## src/rtl/isa_pkg.sv

```systemverilog
`default_nettype none
// ============================================================================
//  Module   : isa_pkg
//  Brief    : Instruction-set constants shared by the program writer and the
//             control unit: field widths, opcode values, legality check and
//             the loader state encoding.
//  Revision : 1.0 - initial release
// ============================================================================
package isa_pkg;

    localparam int OPC_W     = 5;
    localparam int OPERAND_W = 4;
    localparam int INSTR_W   = OPC_W + OPERAND_W;

    // Opcode map (identical values to the control-unit decoder)
    localparam logic [OPC_W-1:0] OPC_ADD        = 5'b00000;
    localparam logic [OPC_W-1:0] OPC_MVADR      = 5'b00100;
    localparam logic [OPC_W-1:0] OPC_RSADR      = 5'b00101;
    localparam logic [OPC_W-1:0] OPC_SETI       = 5'b00110;
    localparam logic [OPC_W-1:0] OPC_MVMATH     = 5'b00111;
    localparam logic [OPC_W-1:0] OPC_MVCNT      = 5'b01100;
    localparam logic [OPC_W-1:0] OPC_RSCNT      = 5'b01110;
    localparam logic [OPC_W-1:0] OPC_JUMP       = 5'b11000;
    localparam logic [OPC_W-1:0] OPC_ZEROREG    = 5'b11001;
    localparam logic [OPC_W-1:0] OPC_HALT       = 5'b11010;
    localparam logic [OPC_W-1:0] OPC_LAST_LEGAL = 5'b11010;

    // Loader sequencing states
    typedef enum logic [1:0] {
        ST_IDLE  = 2'd0,
        ST_LOAD  = 2'd1,
        ST_DRAIN = 2'd2,
        ST_DONE  = 2'd3
    } load_state_e;

    // Everything above halt (11011..11111) is unassigned and must be dropped
    function automatic logic is_illegal_opc(input logic [OPC_W-1:0] opc);
        return (opc > OPC_LAST_LEGAL);
    endfunction

endpackage
`default_nettype wire

```

## src/rtl/imem_program_writer_fifo.sv

```systemverilog
`default_nettype none
// ============================================================================
//  Module   : sync_fifo
//  Brief    : Single-clock FIFO with simultaneous push/pop, full/empty flags,
//             occupancy count and a combinational head-of-queue output.
//             DEPTH must be a power of two so the pointers wrap naturally.
//  Revision : 1.0 - initial release
// ============================================================================
module sync_fifo #(
    parameter int WIDTH = 9,
    parameter int DEPTH = 4
) (
    input  logic                         clk,
    input  logic                         rst_n,
    input  logic                         clear,
    input  logic                         push,
    input  logic [WIDTH-1:0]             push_data,
    input  logic                         pop,
    output logic                         full,
    output logic                         empty,
    output logic [WIDTH-1:0]             head_data,
    output logic [$clog2(DEPTH+1)-1:0]   count
);

    localparam int               PTR_W    = $clog2(DEPTH);
    localparam int               CNT_W    = $clog2(DEPTH + 1);
    localparam logic [CNT_W-1:0] FULL_CNT = CNT_W'(DEPTH);
    localparam logic [PTR_W-1:0] PTR_ONE  = PTR_W'(1);
    localparam logic [CNT_W-1:0] CNT_ONE  = CNT_W'(1);

    logic [WIDTH-1:0] mem_q [DEPTH];
    logic [PTR_W-1:0] wr_ptr_q, wr_ptr_d;
    logic [PTR_W-1:0] rd_ptr_q, rd_ptr_d;
    logic [CNT_W-1:0] count_q, count_d;
    logic             do_push;
    logic             do_pop;

    assign full      = (count_q == FULL_CNT);
    assign empty     = (count_q == '0);
    assign do_push   = push && !full;
    assign do_pop    = pop && !empty;
    assign head_data = mem_q[rd_ptr_q];
    assign count     = count_q;

    // Pointer and occupancy bookkeeping; clear wins over any push/pop
    always_comb begin
        wr_ptr_d = wr_ptr_q;
        rd_ptr_d = rd_ptr_q;
        count_d  = count_q;
        if (clear) begin
            wr_ptr_d = '0;
            rd_ptr_d = '0;
            count_d  = '0;
        end else begin
            if (do_push) wr_ptr_d = wr_ptr_q + PTR_ONE;
            if (do_pop)  rd_ptr_d = rd_ptr_q + PTR_ONE;
            case ({do_push, do_pop})
                2'b10:   count_d = count_q + CNT_ONE;
                2'b01:   count_d = count_q - CNT_ONE;
                default: count_d = count_q;
            endcase
        end
    end

    // Control registers
    always_ff @(posedge clk) begin
        if (!rst_n) begin
            wr_ptr_q <= '0;
            rd_ptr_q <= '0;
            count_q  <= '0;
        end else begin
            wr_ptr_q <= wr_ptr_d;
            rd_ptr_q <= rd_ptr_d;
            count_q  <= count_d;
        end
    end

    // Storage array; contents are don't-care while the entry is unoccupied
    always_ff @(posedge clk) begin
        if (do_push && !clear) begin
            mem_q[wr_ptr_q] <= push_data;
        end
    end

endmodule
`default_nettype wire

```

## src/rtl/imem_program_writer.sv

```systemverilog
`default_nettype none
// ============================================================================
//  Module   : imem_program_writer
//  Brief    : Packs decoded instruction fields into 9-bit words, buffers them
//             and writes them to consecutive instruction-memory addresses
//             from 0 until a halt has been written or the address space is
//             exhausted.
//  Revision : 1.0 - initial release
// ============================================================================
module imem_program_writer
    import isa_pkg::*;
#(
    parameter int ADDR_W     = 8,
    parameter int FIFO_DEPTH = 4
) (
    input  logic               clk,
    input  logic               rst_n,
    input  logic               start,
    input  logic               in_valid,
    output logic               in_ready,
    input  logic [4:0]         in_opcode,
    input  logic [1:0]         in_ra,
    input  logic [1:0]         in_rb,
    input  logic [3:0]         in_imm,
    input  logic               in_sign,
    output logic               imem_we,
    input  logic               imem_ready,
    output logic [ADDR_W-1:0]  imem_addr,
    output logic [8:0]         imem_wdata,
    output logic               done,
    output logic               overflow,
    output logic [7:0]         err_count
);

    localparam int                CNT_W      = $clog2(FIFO_DEPTH + 1);
    localparam logic [CNT_W-1:0]  FIFO_ONE   = CNT_W'(1);
    // Number of words that fit in the address space (2^ADDR_W)
    localparam logic [ADDR_W:0]   ADDR_SPACE = {1'b1, {ADDR_W{1'b0}}};
    localparam logic [ADDR_W:0]   PUSH_ONE   = (ADDR_W+1)'(1);
    localparam logic [ADDR_W-1:0] ADDR_MAX   = '1;
    localparam logic [ADDR_W-1:0] ADDR_ONE   = ADDR_W'(1);

    load_state_e         state_q, state_d;
    logic [ADDR_W-1:0]   addr_q, addr_d;
    logic [ADDR_W:0]     push_cnt_q, push_cnt_d;
    logic                done_q, done_d;
    logic                overflow_q, overflow_d;
    logic [7:0]          err_count_q, err_count_d;

    logic [OPERAND_W-1:0] operand;
    logic [INSTR_W-1:0]   enc_word;
    logic                 accept;
    logic                 opc_illegal;
    logic                 fifo_push;
    logic                 fifo_pop;
    logic                 fifo_clear;
    logic                 fifo_full;
    logic                 fifo_empty;
    logic [INSTR_W-1:0]   fifo_head;
    logic [CNT_W-1:0]     fifo_count;

    // Field packing: operand layout depends on which fields the opcode uses
    always_comb begin
        operand = {in_ra, in_rb};
        case (in_opcode)
            OPC_SETI:  operand = in_imm;
            OPC_RSADR: operand = {3'b000, in_sign};
            OPC_HALT,
            OPC_JUMP:  operand = 4'b0000;
            OPC_MVADR,
            OPC_MVMATH,
            OPC_MVCNT,
            OPC_RSCNT,
            OPC_ZEROREG: operand = {2'b00, in_rb};
            default:   operand = {in_ra, in_rb};
        endcase
        enc_word = {in_opcode, operand};
    end

    // Leaving LOAD on halt or budget exhaustion also closes in_ready
    assign in_ready    = (state_q == ST_LOAD) && !fifo_full &&
                         (push_cnt_q != ADDR_SPACE);
    assign accept      = in_valid && in_ready;
    assign opc_illegal = is_illegal_opc(in_opcode);
    assign fifo_push   = accept && !opc_illegal;
    assign fifo_pop    = imem_we && imem_ready;

    assign imem_we    = !fifo_empty;
    assign imem_wdata = fifo_empty ? '0 : fifo_head;
    assign imem_addr  = addr_q;
    assign done       = done_q;
    assign overflow   = overflow_q;
    assign err_count  = err_count_q;

    sync_fifo #(
        .WIDTH (INSTR_W),
        .DEPTH (FIFO_DEPTH)
    ) u_fifo (
        .clk       (clk),
        .rst_n     (rst_n),
        .clear     (fifo_clear),
        .push      (fifo_push),
        .push_data (enc_word),
        .pop       (fifo_pop),
        .full      (fifo_full),
        .empty     (fifo_empty),
        .head_data (fifo_head),
        .count     (fifo_count)
    );

    // Next-state logic for sequencing, address, budget and status flags
    always_comb begin
        state_d     = state_q;
        addr_d      = addr_q;
        push_cnt_d  = push_cnt_q;
        done_d      = done_q;
        overflow_d  = overflow_q;
        err_count_d = err_count_q;
        fifo_clear  = 1'b0;

        // Address only advances on a completed write; it saturates rather
        // than wrapping after the last location has been written
        if (fifo_pop && (addr_q != ADDR_MAX)) begin
            addr_d = addr_q + ADDR_ONE;
        end

        case (state_q)
            ST_IDLE, ST_DONE: begin
                if (start) begin
                    state_d     = ST_LOAD;
                    addr_d      = '0;
                    push_cnt_d  = '0;
                    done_d      = 1'b0;
                    overflow_d  = 1'b0;
                    err_count_d = '0;
                    fifo_clear  = 1'b1;
                end
            end
            ST_LOAD: begin
                if (accept) begin
                    if (opc_illegal) begin
                        if (err_count_q != 8'hFF) begin
                            err_count_d = err_count_q + 8'd1;
                        end
                    end else begin
                        push_cnt_d = push_cnt_q + PUSH_ONE;
                        if (in_opcode == OPC_HALT) begin
                            state_d = ST_DRAIN;
                        end else if ((push_cnt_q + PUSH_ONE) == ADDR_SPACE) begin
                            state_d    = ST_DRAIN;
                            overflow_d = 1'b1;
                        end
                    end
                end
            end
            ST_DRAIN: begin
                // Finish on the edge that retires the final word so that
                // done is visible in the very next cycle
                if (fifo_empty || ((fifo_count == FIFO_ONE) && fifo_pop)) begin
                    state_d = ST_DONE;
                    done_d  = 1'b1;
                end
            end
            default: state_d = ST_IDLE;
        endcase
    end

    // State and status registers
    always_ff @(posedge clk) begin
        if (!rst_n) begin
            state_q     <= ST_IDLE;
            addr_q      <= '0;
            push_cnt_q  <= '0;
            done_q      <= 1'b0;
            overflow_q  <= 1'b0;
            err_count_q <= '0;
        end else begin
            state_q     <= state_d;
            addr_q      <= addr_d;
            push_cnt_q  <= push_cnt_d;
            done_q      <= done_d;
            overflow_q  <= overflow_d;
            err_count_q <= err_count_d;
        end
    end

endmodule
`default_nettype wire

```

## config.mk

```make
export PLATFORM = asap7
export DESIGN_NAME = imem_program_writer
export DESIGN_NICKNAME = d
export VERILOG_FILES = /design/src/rtl/isa_pkg.sv /design/src/rtl/imem_program_writer_fifo.sv /design/src/rtl/imem_program_writer.sv
export SDC_FILE = /design/constraint.sdc
export NUM_CORES = 1
export LEC_CHECK = 0
export ABC_AREA = 1
export BUFFER_PORTS_ARGS = -buffer_cell BUFx2_ASAP7_75t_R
export CAP_MARGIN = 20
export CORE_MARGIN = 1
export CORE_UTILIZATION = 35
export CORNER = TC
export CTS_CLUSTER_SIZE = 24
export DETAILED_ROUTE_END_ITERATION = 7
export MAX_ROUTING_LAYER = M5
export PLACE_DENSITY_LB_ADDON = 0.2
export RECOVER_POWER = 25
export SLEW_MARGIN = 30
export SYNTH_ARGS = -nofsm -noshare
export SYNTH_HDL_FRONTEND = slang
export SYNTH_SLANG_ARGS = --single-unit
```

## constraint.sdc

```tcl
# times in ps, capacitances in fF
create_clock -name clk -period 370 [get_ports clk]
set_clock_uncertainty 5 [all_clocks]
set_input_delay 37 -clock clk [delete_from_list [all_inputs] [get_ports clk]]
set_output_delay 37 -clock clk [all_outputs]
set_load 2 [all_outputs]
```

-- Word-level counts from Yosys, hierarchy flattened
Memories as Yosys holds them, arrays and structs flattened. A register that Yosys moved wholly into a read port is not among the register bits.
Cells that the tools add are included.
- bits in registers: 36
- RAM bits: 36
- input bits: 19
- logic and storage cells: 113
- memories kept: 1
- add/sub/neg operators: 7
- order comparisons: 1
- eq/ne operators: 29
- multiplexer cells: 36
- bitwise operators: 1
- reduce and logical (&&, ||, !) cells: 29
- memory list (memory ; words ; width ; rd ports ; clocked after Yosys merged registers in ; wr ports ; RTL line ; text):
    u_fifo.mem_q ; 4 ; 9 ; 1 ; 1 ; 1 ; imem_program_writer_fifo.sv:31 ; logic [WIDTH-1:0] mem_q [DEPTH];
- operators by type and width (kind ; count):
    $mux 8 ; 7
    $mux 9 ; 4
    $eq 5x3->1 const B ; 4
    $pmux 9 s2 ; 1
    $add 8x1->8 const B ; 2
    $mux 2 ; 8
    $ne 8x8->1 const B ; 2
    $pmux 4 s4 ; 1
    $pmux 8 s2 ; 1
    $eq 5x5->1 const B ; 3
    $ne 2x2->1 const B ; 6
    $eq 5x4->1 const B ; 2
    $logic_and 1x1->1 ; 10
    $mux 1 ; 10
    $reduce_and 5->1 ; 2
    $add 9x1->9 const B ; 1
    $eq 9x9->1 const B ; 1
    $ne 9x9->1 const B ; 1
    $eq 2x2->1 const B ; 3
    $pmux 2 s3 ; 1
    $pmux 3 s2 ; 1
    $reduce_and 6->1 ; 1
    $reduce_bool 2->1 ; 3
    $reduce_or 2->1 ; 3
    18 further kinds ; 25

-- Longest topological paths before layout
Gate-level depths: netlist of the first run.
- word-level depth: 10
- depth in mapped cells: 10
- gate-level depth less buffers: 10

-- Hierarchy
From an unflattened synthesis of the first run, not the netlist that was laid out.
- cell total of the unflattened synthesis: 502
- area total of the unflattened synthesis: 61.207 um^2
- by module, submodules not included (module ; instances ; cells an instance ; area an instance (um^2) ; seq. area each (um^2)):
    sync_fifo ; 1 ; 226 ; 30.822 ; 13.122
    imem_program_writer ; 1 ; 276 ; 30.385 ; 8.456

-- Worst setup path before layout of the first run
No wires, ideal clock.
- path kind: register -> register
- start: register push_cnt_q[2]
- end: register u_fifo.wr_ptr_q[1]
- arrival: 291.2 ps
- required time: 344.9 ps
- slack: 53.7 ps
- stages on the path, launching flop included: 11
- path buffers: 1
- clock period less this slack: 316.3 ps
- cell sequence: DFFHQNx1 > INVx4 > NOR2x2 > INVx2 > NOR2x1 > AOI21x1 > NAND3x2 > NOR2x2 > NAND2x2 > BUFx6f > AND3x2
- longest elaborated chain between the ends: 5
- RTL lines (what ; RTL line ; text):
    start, declared ; imem_program_writer.sv:45 ; logic [ADDR_W:0] push_cnt_q, push_cnt_d;
    start signal, assigned ; imem_program_writer.sv:180 ; push_cnt_q <= push_cnt_d;
    $ne 9x9->1 ; imem_program_writer.sv:82 ; (push_cnt_q != ADDR_SPACE);
    $logic_and 1x1->1 ; imem_program_writer.sv:81 ; assign in_ready = (state_q == ST_LOAD) && !fifo_full &&
    named net in_ready ; imem_program_writer.sv:20 ; output logic in_ready,
    $logic_and 1x1->1 ; imem_program_writer.sv:83 ; assign accept = in_valid && in_ready;
    $logic_and 1x1->1 ; imem_program_writer.sv:85 ; assign fifo_push = accept && !opc_illegal;
    $logic_and 1x1->1 ; imem_program_writer_fifo.sv:40 ; assign do_push = push && !full;
    end signal, assigned ; imem_program_writer_fifo.sv:72 ; wr_ptr_q <= wr_ptr_d;
    end, declared ; imem_program_writer_fifo.sv:32 ; logic [PTR_W-1:0] wr_ptr_q, wr_ptr_d;
The timed path passes the listed nets, and every way through them passes these cells.
A chain may end at the register's enable or synchronous reset.

-- Final worst setup path of the first run
- start: register u_fifo.count_q[0], in the netlist u_fifo.count[0]
- end: output port imem_wdata[1]
- longest elaborated chain between the ends: 2
- RTL lines (what ; RTL line ; text):
    start, declared ; imem_program_writer_fifo.sv:34 ; logic [CNT_W-1:0] count_q, count_d;
    start signal, assigned ; imem_program_writer_fifo.sv:74 ; count_q <= count_d;
    $logic_not 3->1 ; imem_program_writer_fifo.sv:39 ; assign empty = (count_q == '0);
    $mux 9 ; imem_program_writer.sv:89 ; assign imem_wdata = fifo_empty ? '0 : fifo_head;
    end, declared ; imem_program_writer.sv:29 ; output logic [8:0] imem_wdata,
No other way between the ends.

==> results of run 1 <==
through the flow:
step           setup WS (ps)  instances  cell area, sq um  hold slack, ps  utilization, %
6_report                25.0        647              68.4            8.81            40.6
5_1_grt                 7.96        647              68.4            4.94            40.6
4_1_cts                 19.3        647              68.5            4.54            40.6
3_5_place_dp            39.2        631              65.8            48.8            39.0
3_3_place_gp            45.4        631              65.8            48.4            39.0
2_1_floorplan           53.7        492              59.8            36.6               -
cell type report:
class / count / area, sq um / area share [%]
multi-input combinational: 335 / 33.9 / 49.5
sequential: 74 / 21.6 / 31.5
timing repair buffer: 59 / 4.52 / 6.60
inverter: 68 / 3.06 / 4.47
tap: 96 / 2.80 / 4.09
clock buffer: 13 / 2.20 / 3.22
clock inverter: 2 / 0.423 / 0.618
logic make-up (layout without fill, tap and decap cells):
family                 count (synthesis)  in the layout  synth area share (%)
AO/OA/AOI/OAI                        184            184                  31.7
flip-flops                            74             74                  36.1
buffers and inverters                 83            142                  7.26
XOR/XNOR                               5              5                  1.34
AND/OR/NAND/NOR                      146            146                  23.6
cells in the mapped netlist, types with 3 or more instances:
library cell	number	area share, %
NAND2x1	60	8.8
AOI21x1	40	7.8
AO21x1	79	12
OA21x2	16	2.7
NAND3x1	6	1.6
INVx1	64	4.7
OAI21x1	45	8.8
XOR2x2	5	1.3
OR3x1	5	0.73
AND3x1	10	1.5
AND4x1	3	0.51
BUFx3	5	0.73
AND2x2	8	1.2
NAND2x2	6	1.5
DFFHQNx1	74	36
INVx2	3	0.29
NOR2x2	3	0.73
BUFx2	8	0.97
NOR2x1	38	5.6
worst max-delay path by stage:
stage	slack [ps]	cells after the start	to
after global placement	45	10	u_fifo.mem_q[3][0]
final	25	6	imem_wdata[1]
after global routing	8	6	imem_wdata[8]
after floorplan	54	10	u_fifo.wr_ptr_q[1]
after detailed placement	39	10	u_fifo.mem_q[3][0]
after CTS	19	6	imem_wdata[5]
power groups by stage:
stage,Sequential (mW),Combinational [mW],Clock (mW)
2_1_floorplan,0.322,0.169,0
3_3_place_gp,0.325,0.200,0
3_5_place_dp,0.326,0.200,0
4_1_cts,0.315,0.201,0.218
5_1_grt,0.317,0.210,0.225
6_report,0.314,0.198,0.214
sequential cells by signal (all words and copies together), names as in the netlist, named ones only:
| register | flops |
|---|---|
| u_fifo.count | 3 |
| state_q | 2 |
| done | 1 |
| u_fifo.rd_ptr_q | 2 |
| push_cnt_q | 9 |
| imem_addr | 8 |
| err_count | 8 |
| overflow | 1 |
| u_fifo.mem_q | 36 |
| u_fifo.wr_ptr_q | 2 |
repair_timing:
| item | 4_1_cts | 5_1_grt |
|---|---|---|
| endpoints found under the hold margin | 2 | 0 |
| endpoints found under the setup margin | 0 | 0 |
| hold buffers | 1 | 0 |
worst reg2reg max path, stage by stage, from the launching register on:
cell	delay [ps]
DFFHQNx1	70
NAND2x1	28
INVx1	30
NAND2x2	24
NAND2x1	39
AO21x1	47
INVx1	25
NAND2x1	24
NOR2x1	14
OA21x2	22
metal layers:
layer / wire length [um] / up-vias / GRT usage (%) / share of wire, %
M2: 552 / 2282 / 16.7 / 46
M4: 77 / 30 / 1.84 / 6.4
M7: 0 / - / - / 0
M5: 32 / 0 / 2.26 / 2.6
M6: 0 / 0 / - / 0
M3: 547 / 151 / 12.2 / 45
M1: - / 1731 / - / -
==> results.tsv, run 1 <==
stage	metric	value	unit
status	status	complete, no violations	
critical_path	CP Launch Point	u_fifo.count[0]	
placed_design	I/O Buffers	47	
layout	most common cell after layout, fill and taps aside	AO21x1	
clock_network	root buffer cell	BUFx4	
power_and_ir_drop	pwr dens	10600	nW/um^2
route	Via-to-Cell Ratio	6.48	
power_and_ir_drop	Psw	225	uW
timing	Final TNS setup	0	ps
clock_network	htree depth	3	
critical_path	Critical Path End Type	output pin	
synthesis	syn_area_per_cell	0.122	sq um
critical_path	family with the most delay on the worst path	buffers and inverters	
route	Residual DRC	0	
synthesis	Cell variety after synth	31	
layout	Ant. Diodes	0	
floorplanning	# IOs	48	
critical_path	RR Endpoint	imem_addr[2]	
timing	Period Utilization, post-route	93.2	%
synthesis	register bit total from synthesis	74	
layout	Layout fillers	860	
power_and_ir_drop	Max VDD drop	2.84	mV
timing	Peak Freq	2900	MHz
hold_path	hold_sp	in_rb[1]	
synthesis	YS warnings	1	
synthesis	cells after synthesis	492	
power_and_ir_drop	clock share of power	29.4	%
global_route	global route overflow	0	
clock_network	CTS buffer count	9	
timing	Pins Over Slew Limit	0	
power_and_ir_drop	Flop pwr share	43.3	%
critical_path	R2R Setup Slk	31	ps
global_route	Total GRT Usage	8.77	%
critical_path	R2R Path Start	u_fifo.count[0]	
critical_path	sum of buffers and inverters on the critical path	3	
synthesis	Top FF cell, synth	DFFHQNx1	
floorplanning	Initial Util	35.5	%
critical_path	data required time of the worst path	328	ps
critical_path	worst-path fanout max	10	
timing	unrepaired setup endpoints after global routing	no	
route	Routed Antenna Nets	0	
synthesis	Syn Nets	511	
timing	worst relative slew slack	59.6	%
run	maxcap violations	0	
floorplanning	die area	227	sq um
power_and_ir_drop	P_leak	60.6	nW
critical_path	Critical-path top delay cell	DFFHQNx1	
synthesis	async set or reset register ratio after synthesis	0	%
power_and_ir_drop	Pwr Total	726	uW
layout	Layout Nets	566	
timing	measured slew at the worst slew-check pin	129	ps
clock_network	post-CTS setup repair buffer count	0	
synthesis	netlist area before placement	59.8	sq um
hold_path	Worst Hold Depth	4	
hold_path	Worst Hold Endpoint	u_fifo.mem_q[2][1]	
clock_network	CTS tree	built	
clock_network	post_cts resized	0	
clock_network	maximum clock path buffer count	2	
critical_path	critical path, cell by cell	NAND2x1, INVx1, NAND2x2, INVx2, AOI21x1, BUFx2	
clock_network	Worst-path clk slew	26	ps
global_route	first-pass GRT wire length	1960	um
critical_path	CP Data Arrival Time	303	ps
timing	fin crit period	345	ps
clock_network	clk sinks	74	
route	per-cell routed wire length	1.87	um
power_and_ir_drop	Combinational Power Share	27.3	%
global_route	largest net degree at the start of global routing	20	
floorplanning	row cnt	48	
hold_path	Hold Path Class	in -> reg	
floorplanning	die height	15.1	um
global_route	vias in the first global route	3982	
critical_path	slowest stage delay, CP	70	ps
route	total number of vias	4194	
synthesis	sequential share of the synthesized area	36.1	%
timing	Final Hold Fails	0	
layout	area grow syn2layout	14.4	%
timing	final setup violation count	0	
floorplanning	Core Region	169	sq um
route	Initial DRC Count	56	
layout	share of cells above drive strength 1	21.6	%
route	wirelength, routed	1210	um
route	drt first pass iters	4	
floorplanning	die width	15.1	um
critical_path	R2R cell count	9	
placed_design	GP Congestion	0.585	
critical_path	worst setup path category	reg -> out	
critical_path	crit path launch type	register	
power_and_ir_drop	switching part of the total	31.0	%
power_and_ir_drop	Internal Power	501	uW
layout	commonest non-fill, non-tap cells in the layout	AO21x1 (79), DFFHQNx1 (74), INVx1 (64), NAND2x1 (61), BUFx2 (48)	
clock_network	Clock Latency Late Sink	65	ps
placed_design	dpl hpwl	917	um
(Power assumes the default switching activity.)
==> run 2, diff against run 1 <==
- REMOVE_ABC_BUFFERS: not set -> 1
==> run 2 against run 1 <==
Net effect:
- worst hold slack lost 1.4 ps
- non-clock buffer count grew 2
- clock power down 13%
- highest routed layer unchanged
- critical path type unchanged
- critical endpoint is now imem_wdata[5]
- combinational power about the same
- critical path depth unchanged
- first-iteration DRC count grew 95%
- final cell count grew 0.46%
==> results.tsv, run 2 (same netlist as run 1, synthesis figures left out) <==
stage	metric	value	unit	change
global_route	global route overflow	0		unchanged
timing	final setup violation count	0		unchanged
clock_network	clk sinks	74		unchanged
timing	Final Hold Fails	0		unchanged
global_route	GR Layer Usage M2	15.8	%	-0.85 points
critical_path	critical path, cell by cell	NAND2x1, INVx1, NAND2x2, INVx2, AOI21x1, BUFx2		
layout	max reg flops	36		unchanged
layout	most flop-heavy register	u_fifo.mem_q		
route	total number of vias	4168		-0.62%
critical_path	data required time of the worst path	328	ps	about the same
clock_network	Clock Latency Late Sink	65	ps	about the same
critical_path	CP Data Arrival Time	307	ps	+4 ps
timing	fin crit period	349	ps	+4.41 ps
power_and_ir_drop	clock share of power	26.6	%	-2.8 points
critical_path	Crit path depth	6		unchanged
layout	Ant. Diodes	0		unchanged
timing	Final TNS setup	0	ps	unchanged
route	drt first pass iters	4		unchanged
global_route	GR Util M3	12.9	%	+0.72 points
clock_network	post-CTS setup repair buffer count	0		unchanged
layout	Layout Nets	568		+0.35%
critical_path	worst setup path category	reg -> out		
floorplanning	die height	15.1	um	unchanged
route	wirelength, routed	1220	um	+0.99%
critical_path	R2R Setup Slk	33	ps	+2 ps
critical_path	family with the most delay on the worst path	buffers and inverters		
clock_network	htree depth	3		unchanged
layout	most common cell after layout, fill and taps aside	AO21x1		
power_and_ir_drop	Combinational Power Share	28.7	%	+1.4 points
clock_network	CTS tree	built		
clock_network	post_cts resized	0		unchanged
critical_path	R2R cell count	10		+1
status	status	complete, no violations		
timing	unrepaired setup endpoints after global routing	no		
global_route	vias in the first global route	4038		+1.4%
placed_design	GP Congestion	0.599		+2.5%
timing	Peak Freq	2860	MHz	-1.3%
layout	commonest non-fill, non-tap cells in the layout	AO21x1 (79), DFFHQNx1 (74), INVx1 (64), NAND2x1 (60), BUFx2 (48)		
timing	worst relative slew slack	57.6	%	-2.0 points
power_and_ir_drop	Internal Power	468	uW	-6.5%
critical_path	crit path launch type	register		
power_and_ir_drop	Max VDD drop	2.78	mV	-2.0%
clock_network	Worst-path clk slew	26	ps	about the same
hold_path	Worst Hold Depth	3		-1
global_route	first-pass GRT wire length	1970	um	+0.20%
critical_path	Critical Path End Type	output pin		
clock_network	CTS Hold Buffers Added	1		unchanged
critical_path	slowest stage delay, CP	69	ps	about the same
power_and_ir_drop	P_leak	60.2	nW	-0.58%
power_and_ir_drop	Flop pwr share	44.7	%	+1.4 points
floorplanning	row cnt	48		unchanged
global_route	M4 Use GR	2.63	%	+0.78 points
route	per-cell routed wire length	1.88	um	+0.53%
timing	Pins Over Slew Limit	0		unchanged
floorplanning	Core Region	169	sq um	unchanged
critical_path	Critical-path top delay cell	DFFHQNx1		
critical_path	worst-path fanout max	10		unchanged
floorplanning	# IOs	48		unchanged
placed_design	pre-CTS setup slack	31.0	ps	-8.21 ps
placed_design	Placed Area	65.9	sq um	+0.18%
global_route	grt peak-use layer	M2		
run	maxcap violations	0		unchanged
clock_network	root buffer cell	BUFx4		
layout	Final Cell Area	68.3	sq um	-0.26%
route	Via-to-Cell Ratio	6.41		-1.1%
timing	measured slew at the worst slew-check pin	136	ps	+6.38 ps
placed_design	dpl hpwl	916	um	-0.12%
route	Routed Antenna Nets	0		unchanged
power_and_ir_drop	switching part of the total	33.1	%	+2.1 points
route	Initial DRC Count	109		+95%
route	Residual DRC	0		unchanged
floorplanning	Initial Util	35.5	%	unchanged
placed_design	I/O Buffers	47		unchanged
floorplanning	die area	227	sq um	unchanged
layout	share of cells above drive strength 1	22.2	%	+0.61 points
clock_network	maximum clock path buffer count	2		unchanged
timing	final setup margin	20.6	ps	-4.41 ps
global_route	largest net degree at the start of global routing	20		unchanged
critical_path	sum of buffers and inverters on the critical path	3		unchanged
clock_network	CTS buffer count	9		unchanged
layout	Top Registers	u_fifo.mem_q x36, push_cnt_q x9		
layout	area grow syn2layout	14.1	%	
power_and_ir_drop	Psw	232	uW	+2.7%
hold_path	Hold Path Class	in -> reg		
power_and_ir_drop	pwr dens	10300	nW/um^2	-3.4%
global_route	Total GRT Usage	8.83	%	+0.061 points
timing	Period Utilization, post-route	94.4	%	+1.2 points
floorplanning	die width	15.1	um	unchanged
==> run 2: changes by cell type in the layout (fill, tap and decap cells not counted) <==
| cell | before | now |
|---|---|---|
| INVx6 | 0 | 1 |
| INVx3 | 0 | 2 |
| NAND2x2 | 5 | 6 |
| BUFx24 | 2 | 1 |
| NAND2x1 | 61 | 60 |
| BUFx3 | 10 | 13 |
| BUFx6f | 1 | 0 |
| CKINVDCx5p33 | 1 | 0 |
| BUFx10 | 2 | 1 |
| CKINVDCx6p67 | 0 | 1 |
==> run 2: cell type report <==
type | instances | area (sq um)
clock buffer | 11 | 1.56
clock inverter | 5 | 0.714
fill | 867 | 100
inverter | 68 | 3.06
multi-input combinational | 335 | 33.9
sequential | 74 | 21.6
tap | 96 | 2.80
timing repair buffer | 61 | 4.64
==> run 2: tightest hold or removal path: cells and delay by family <==
kind                   cells  cell delay [ps]
AOI/OAI and AO/OA          1               13
buffers and inverters      2               43
==> run 2: metrics by stage <==
step	power, mW	std cells	hold slack (ps)	util [%]
after floorplan	0.487	477	36.6	-
after global placement	0.526	633	47.0	39.1
after CTS	0.706	650	5.38	40.5
after detailed placement	0.526	633	48.6	39.1
final	0.700	650	7.44	40.5
after global routing	0.723	650	5.05	40.5
==> run 2: final timing paths <==
path,to,startpoint
worst max-delay path,imem_wdata[5],u_fifo.count[0]
worst min-delay path,u_fifo.mem_q[2][8],in_opcode[4]
worst max register to register,u_fifo.mem_q[0][0],push_cnt_q[2]
worst min register to register,u_fifo.mem_q[3][0],u_fifo.mem_q[3][0]
==> run 2: power groups by stage <==
stage	Sequential [mW]	Combinational, mW	Clock [mW]
floorplan	0.323	0.164	0
global placement	0.324	0.201	0
detailed placement	0.324	0.202	0
CTS	0.313	0.203	0.190
global route	0.315	0.212	0.196
finish	0.313	0.201	0.186
==> run 2: per-layer routing <==
layer / share of wire, % / wire length, um
M2: 44 / 532
M3: 47 / 577
M4: 6.6 / 81
M5: 2.5 / 31
M6: 0 / 0
M7: 0 / 0
==> run 3, diff against run 2 <==
- CORE_ASPECT_RATIO: not set -> 0.5
==> run 3 against run 2 <==
Net effect:
- die area grew 1.4%
- global-route usage is 0.40 points lower
- critical path depth is the same
- combinational power barely moved
- total power decreased by 0.93%
- worst setup slack better by 2.1 ps
- sequential power is essentially flat
- first-iteration DRC count down 42%
- via count is 0.29% lower
- count of clock-buffer cells in the layout rose by 1
- wire length fell by 2.7%
- non-clock buffer count is 2 lower
==> results.tsv, run 3 (same netlist as run 1, synthesis figures left out) <==
stage	metric	value	unit	change
route	per-cell routed wire length	1.92	um	+2.3%
power_and_ir_drop	Flop pwr share	45.3	%	+0.6 points
layout	commonest non-fill, non-tap cells in the layout	AO21x1 (79), DFFHQNx1 (74), INVx1 (64), NAND2x1 (60), BUFx2 (51)		
critical_path	R2R Setup Slk	30	ps	-3 ps
clock_network	CTS tree	built		
layout	Ant. Diodes	0		unchanged
layout	area grow syn2layout	11.7	%	
layout	max reg flops	36		unchanged
critical_path	crit path launch type	register		
power_and_ir_drop	switching part of the total	32.7	%	-0.43 points
critical_path	worst setup path category	reg -> out		
power_and_ir_drop	Combinational Power Share	28.5	%	-0.2 points
power_and_ir_drop	Internal Power	467	uW	-0.29%
placed_design	I/O Buffers	47		unchanged
layout	Top Registers	u_fifo.mem_q x36, push_cnt_q x9		
clock_network	root buffer cell	BUFx4		
timing	worst hold margin	8.80	ps	+1.36 ps
hold_path	Worst Hold Depth	3		unchanged
clock_network	CTS Hold Buffers Added	1		unchanged
floorplanning	# IOs	48		unchanged
power_and_ir_drop	P_leak	59.6	nW	-0.95%
route	M2 WL	532	um	unchanged
route	M4 Routed Length	62	um	-23%
critical_path	RR Endpoint	u_fifo.mem_q[3][0]		
route	drt first pass iters	3		-1
critical_path	worst-path fanout max	10		unchanged
layout	most common cell after layout, fill and taps aside	AO21x1		
route	Via-to-Cell Ratio	6.72		+4.9%
route	Initial DRC Count	63		-42%
floorplanning	Initial Util	36.5	%	+0.99 points
power_and_ir_drop	pwr dens	10400	nW/um^2	+1.2%
status	status	complete, no violations		
run	maxcap violations	0		unchanged
hold_path	hold_sp	in_opcode[3]		
power_and_ir_drop	Psw	226	uW	-2.2%
critical_path	CP Data Arrival Time	305	ps	-2 ps
global_route	vias in the first global route	3951		-2.2%
critical_path	R2R cell count	10		unchanged
timing	Period Utilization, post-route	93.9	%	-0.56 points
route	wirelength, routed	1190	um	-2.7%
floorplanning	Core Region	164	sq um	-2.7%
global_route	Total GRT Usage	8.43	%	-0.40 points
critical_path	R2R Path Start	push_cnt_q[2]		
floorplanning	die height	11.2	um	-25%
clock_network	htree depth	3		unchanged
timing	Peak Freq	2880	MHz	+0.59%
placed_design	GP Congestion	0.575		-4.1%
route	Residual DRC	0		unchanged
power_and_ir_drop	clock share of power	26.1	%	-0.5 points
clock_network	maximum clock path buffer count	2		unchanged
timing	unrepaired setup endpoints after global routing	no		
layout	share of cells above drive strength 1	21.7	%	-0.46 points
timing	Pins Over Slew Limit	0		unchanged
global_route	first-pass GRT wire length	1890	um	-3.9%
timing	fin crit period	347	ps	-2.06 ps
clock_network	post-CTS setup repair buffer count	0		unchanged
timing	final setup violation count	0		unchanged
timing	worst relative slew slack	55.6	%	-2.0 points
timing	measured slew at the worst slew-check pin	142	ps	+6.28 ps
floorplanning	row cnt	33		-31%
route	total number of vias	4156		-0.29%
clock_network	Worst-path clk slew	26	ps	about the same
floorplanning	die width	20.5	um	+36%
global_route	largest net degree at the start of global routing	20		unchanged
floorplanning	die area	230	sq um	+1.4%
route	M3 wire len	554	um	-4.0%
global_route	global route overflow	0		unchanged
critical_path	Critical Path End Type	output pin		
placed_design	dpl hpwl	878	um	-4.1%
layout	most flop-heavy register	u_fifo.mem_q		
clock_network	CTS buffer count	9		unchanged
hold_path	Hold Path Class	in -> reg		
critical_path	data required time of the worst path	328	ps	about the same
timing	Final TNS setup	0	ps	unchanged
layout	Layout Nets	566		-0.35%
route	Routed Antenna Nets	0		unchanged
clock_network	Clock Latency Late Sink	64	ps	about the same
power_and_ir_drop	Max VDD drop	2.40	mV	-14%
hold_path	Worst Hold Endpoint	u_fifo.mem_q[0][7]		
timing	Final Hold Fails	0		unchanged
clock_network	post_cts resized	0		unchanged
clock_network	clk sinks	74		unchanged
run 3: cell type report:
type	count	area, sq um
tap	66	1.92
timing repair buffer	59	4.43
multi-input combinational	335	33.9
clock buffer	12	1.63
fill	867	97.2
clock inverter	4	0.365
inverter	68	3.06
sequential	74	21.6
run 3: worst max path at each step:
stage / from / cells after the start / slack, ps / end
3_5_place_dp: push_cnt_q[2] / 10 / 32 / u_fifo.mem_q[3][0]
3_3_place_gp: state_q[1] / 8 / 38 / register
2_1_floorplan: state_q[1] / 7 / 21 / register
5_1_grt: u_fifo.count[0] / 6 / 10 / imem_wdata[7]
4_1_cts: u_fifo.count[0] / 6 / 20 / imem_wdata[8]
6_report: u_fifo.count[0] / 6 / 23 / imem_wdata[8]
run 3: per-layer routing:
layer  global-route usage, %  vias up  part of all wire (%)
M7                         -        -                     0
M6                         -        0                     0
M5                      1.89        0                   3.4
M4                      1.81       42                   5.2
M3                      12.8      147                    47
M2                      15.0     2235                    45
M1                         -     1732                     -
run 3: metrics by stage:
stage          std cells  total power, mW  worst slack, ps  util (%)  cell area [sq um]
4_1_cts              618            0.698             19.9      40.8               66.9
5_1_grt              618            0.716             10.3      40.7               66.8
3_3_place_gp         601            0.524             38.1      39.5               64.9
3_5_place_dp         601            0.524             32.5      39.5               64.9
2_1_floorplan        477            0.487             21.3         -               58.6
6_report             618            0.693             22.7      40.7               66.8
run 3: critical path: stages, from the launching register on:
cell,delay (ps)
DFFHQNx1,69
NAND2x1,27
INVx1,30
NAND2x2,26
INVx2,35
AOI21x1,26
BUFx2,27
run 3: power groups by stage:
stage                     clock network (mW)  registers [mW]  logic [mW]
after floorplan                            0           0.323       0.164
after global placement                     0           0.326       0.199
after detailed placement                   0           0.325       0.199
after CTS                              0.184           0.314       0.200
after global routing                   0.191           0.316       0.208
final                                  0.181           0.314       0.198
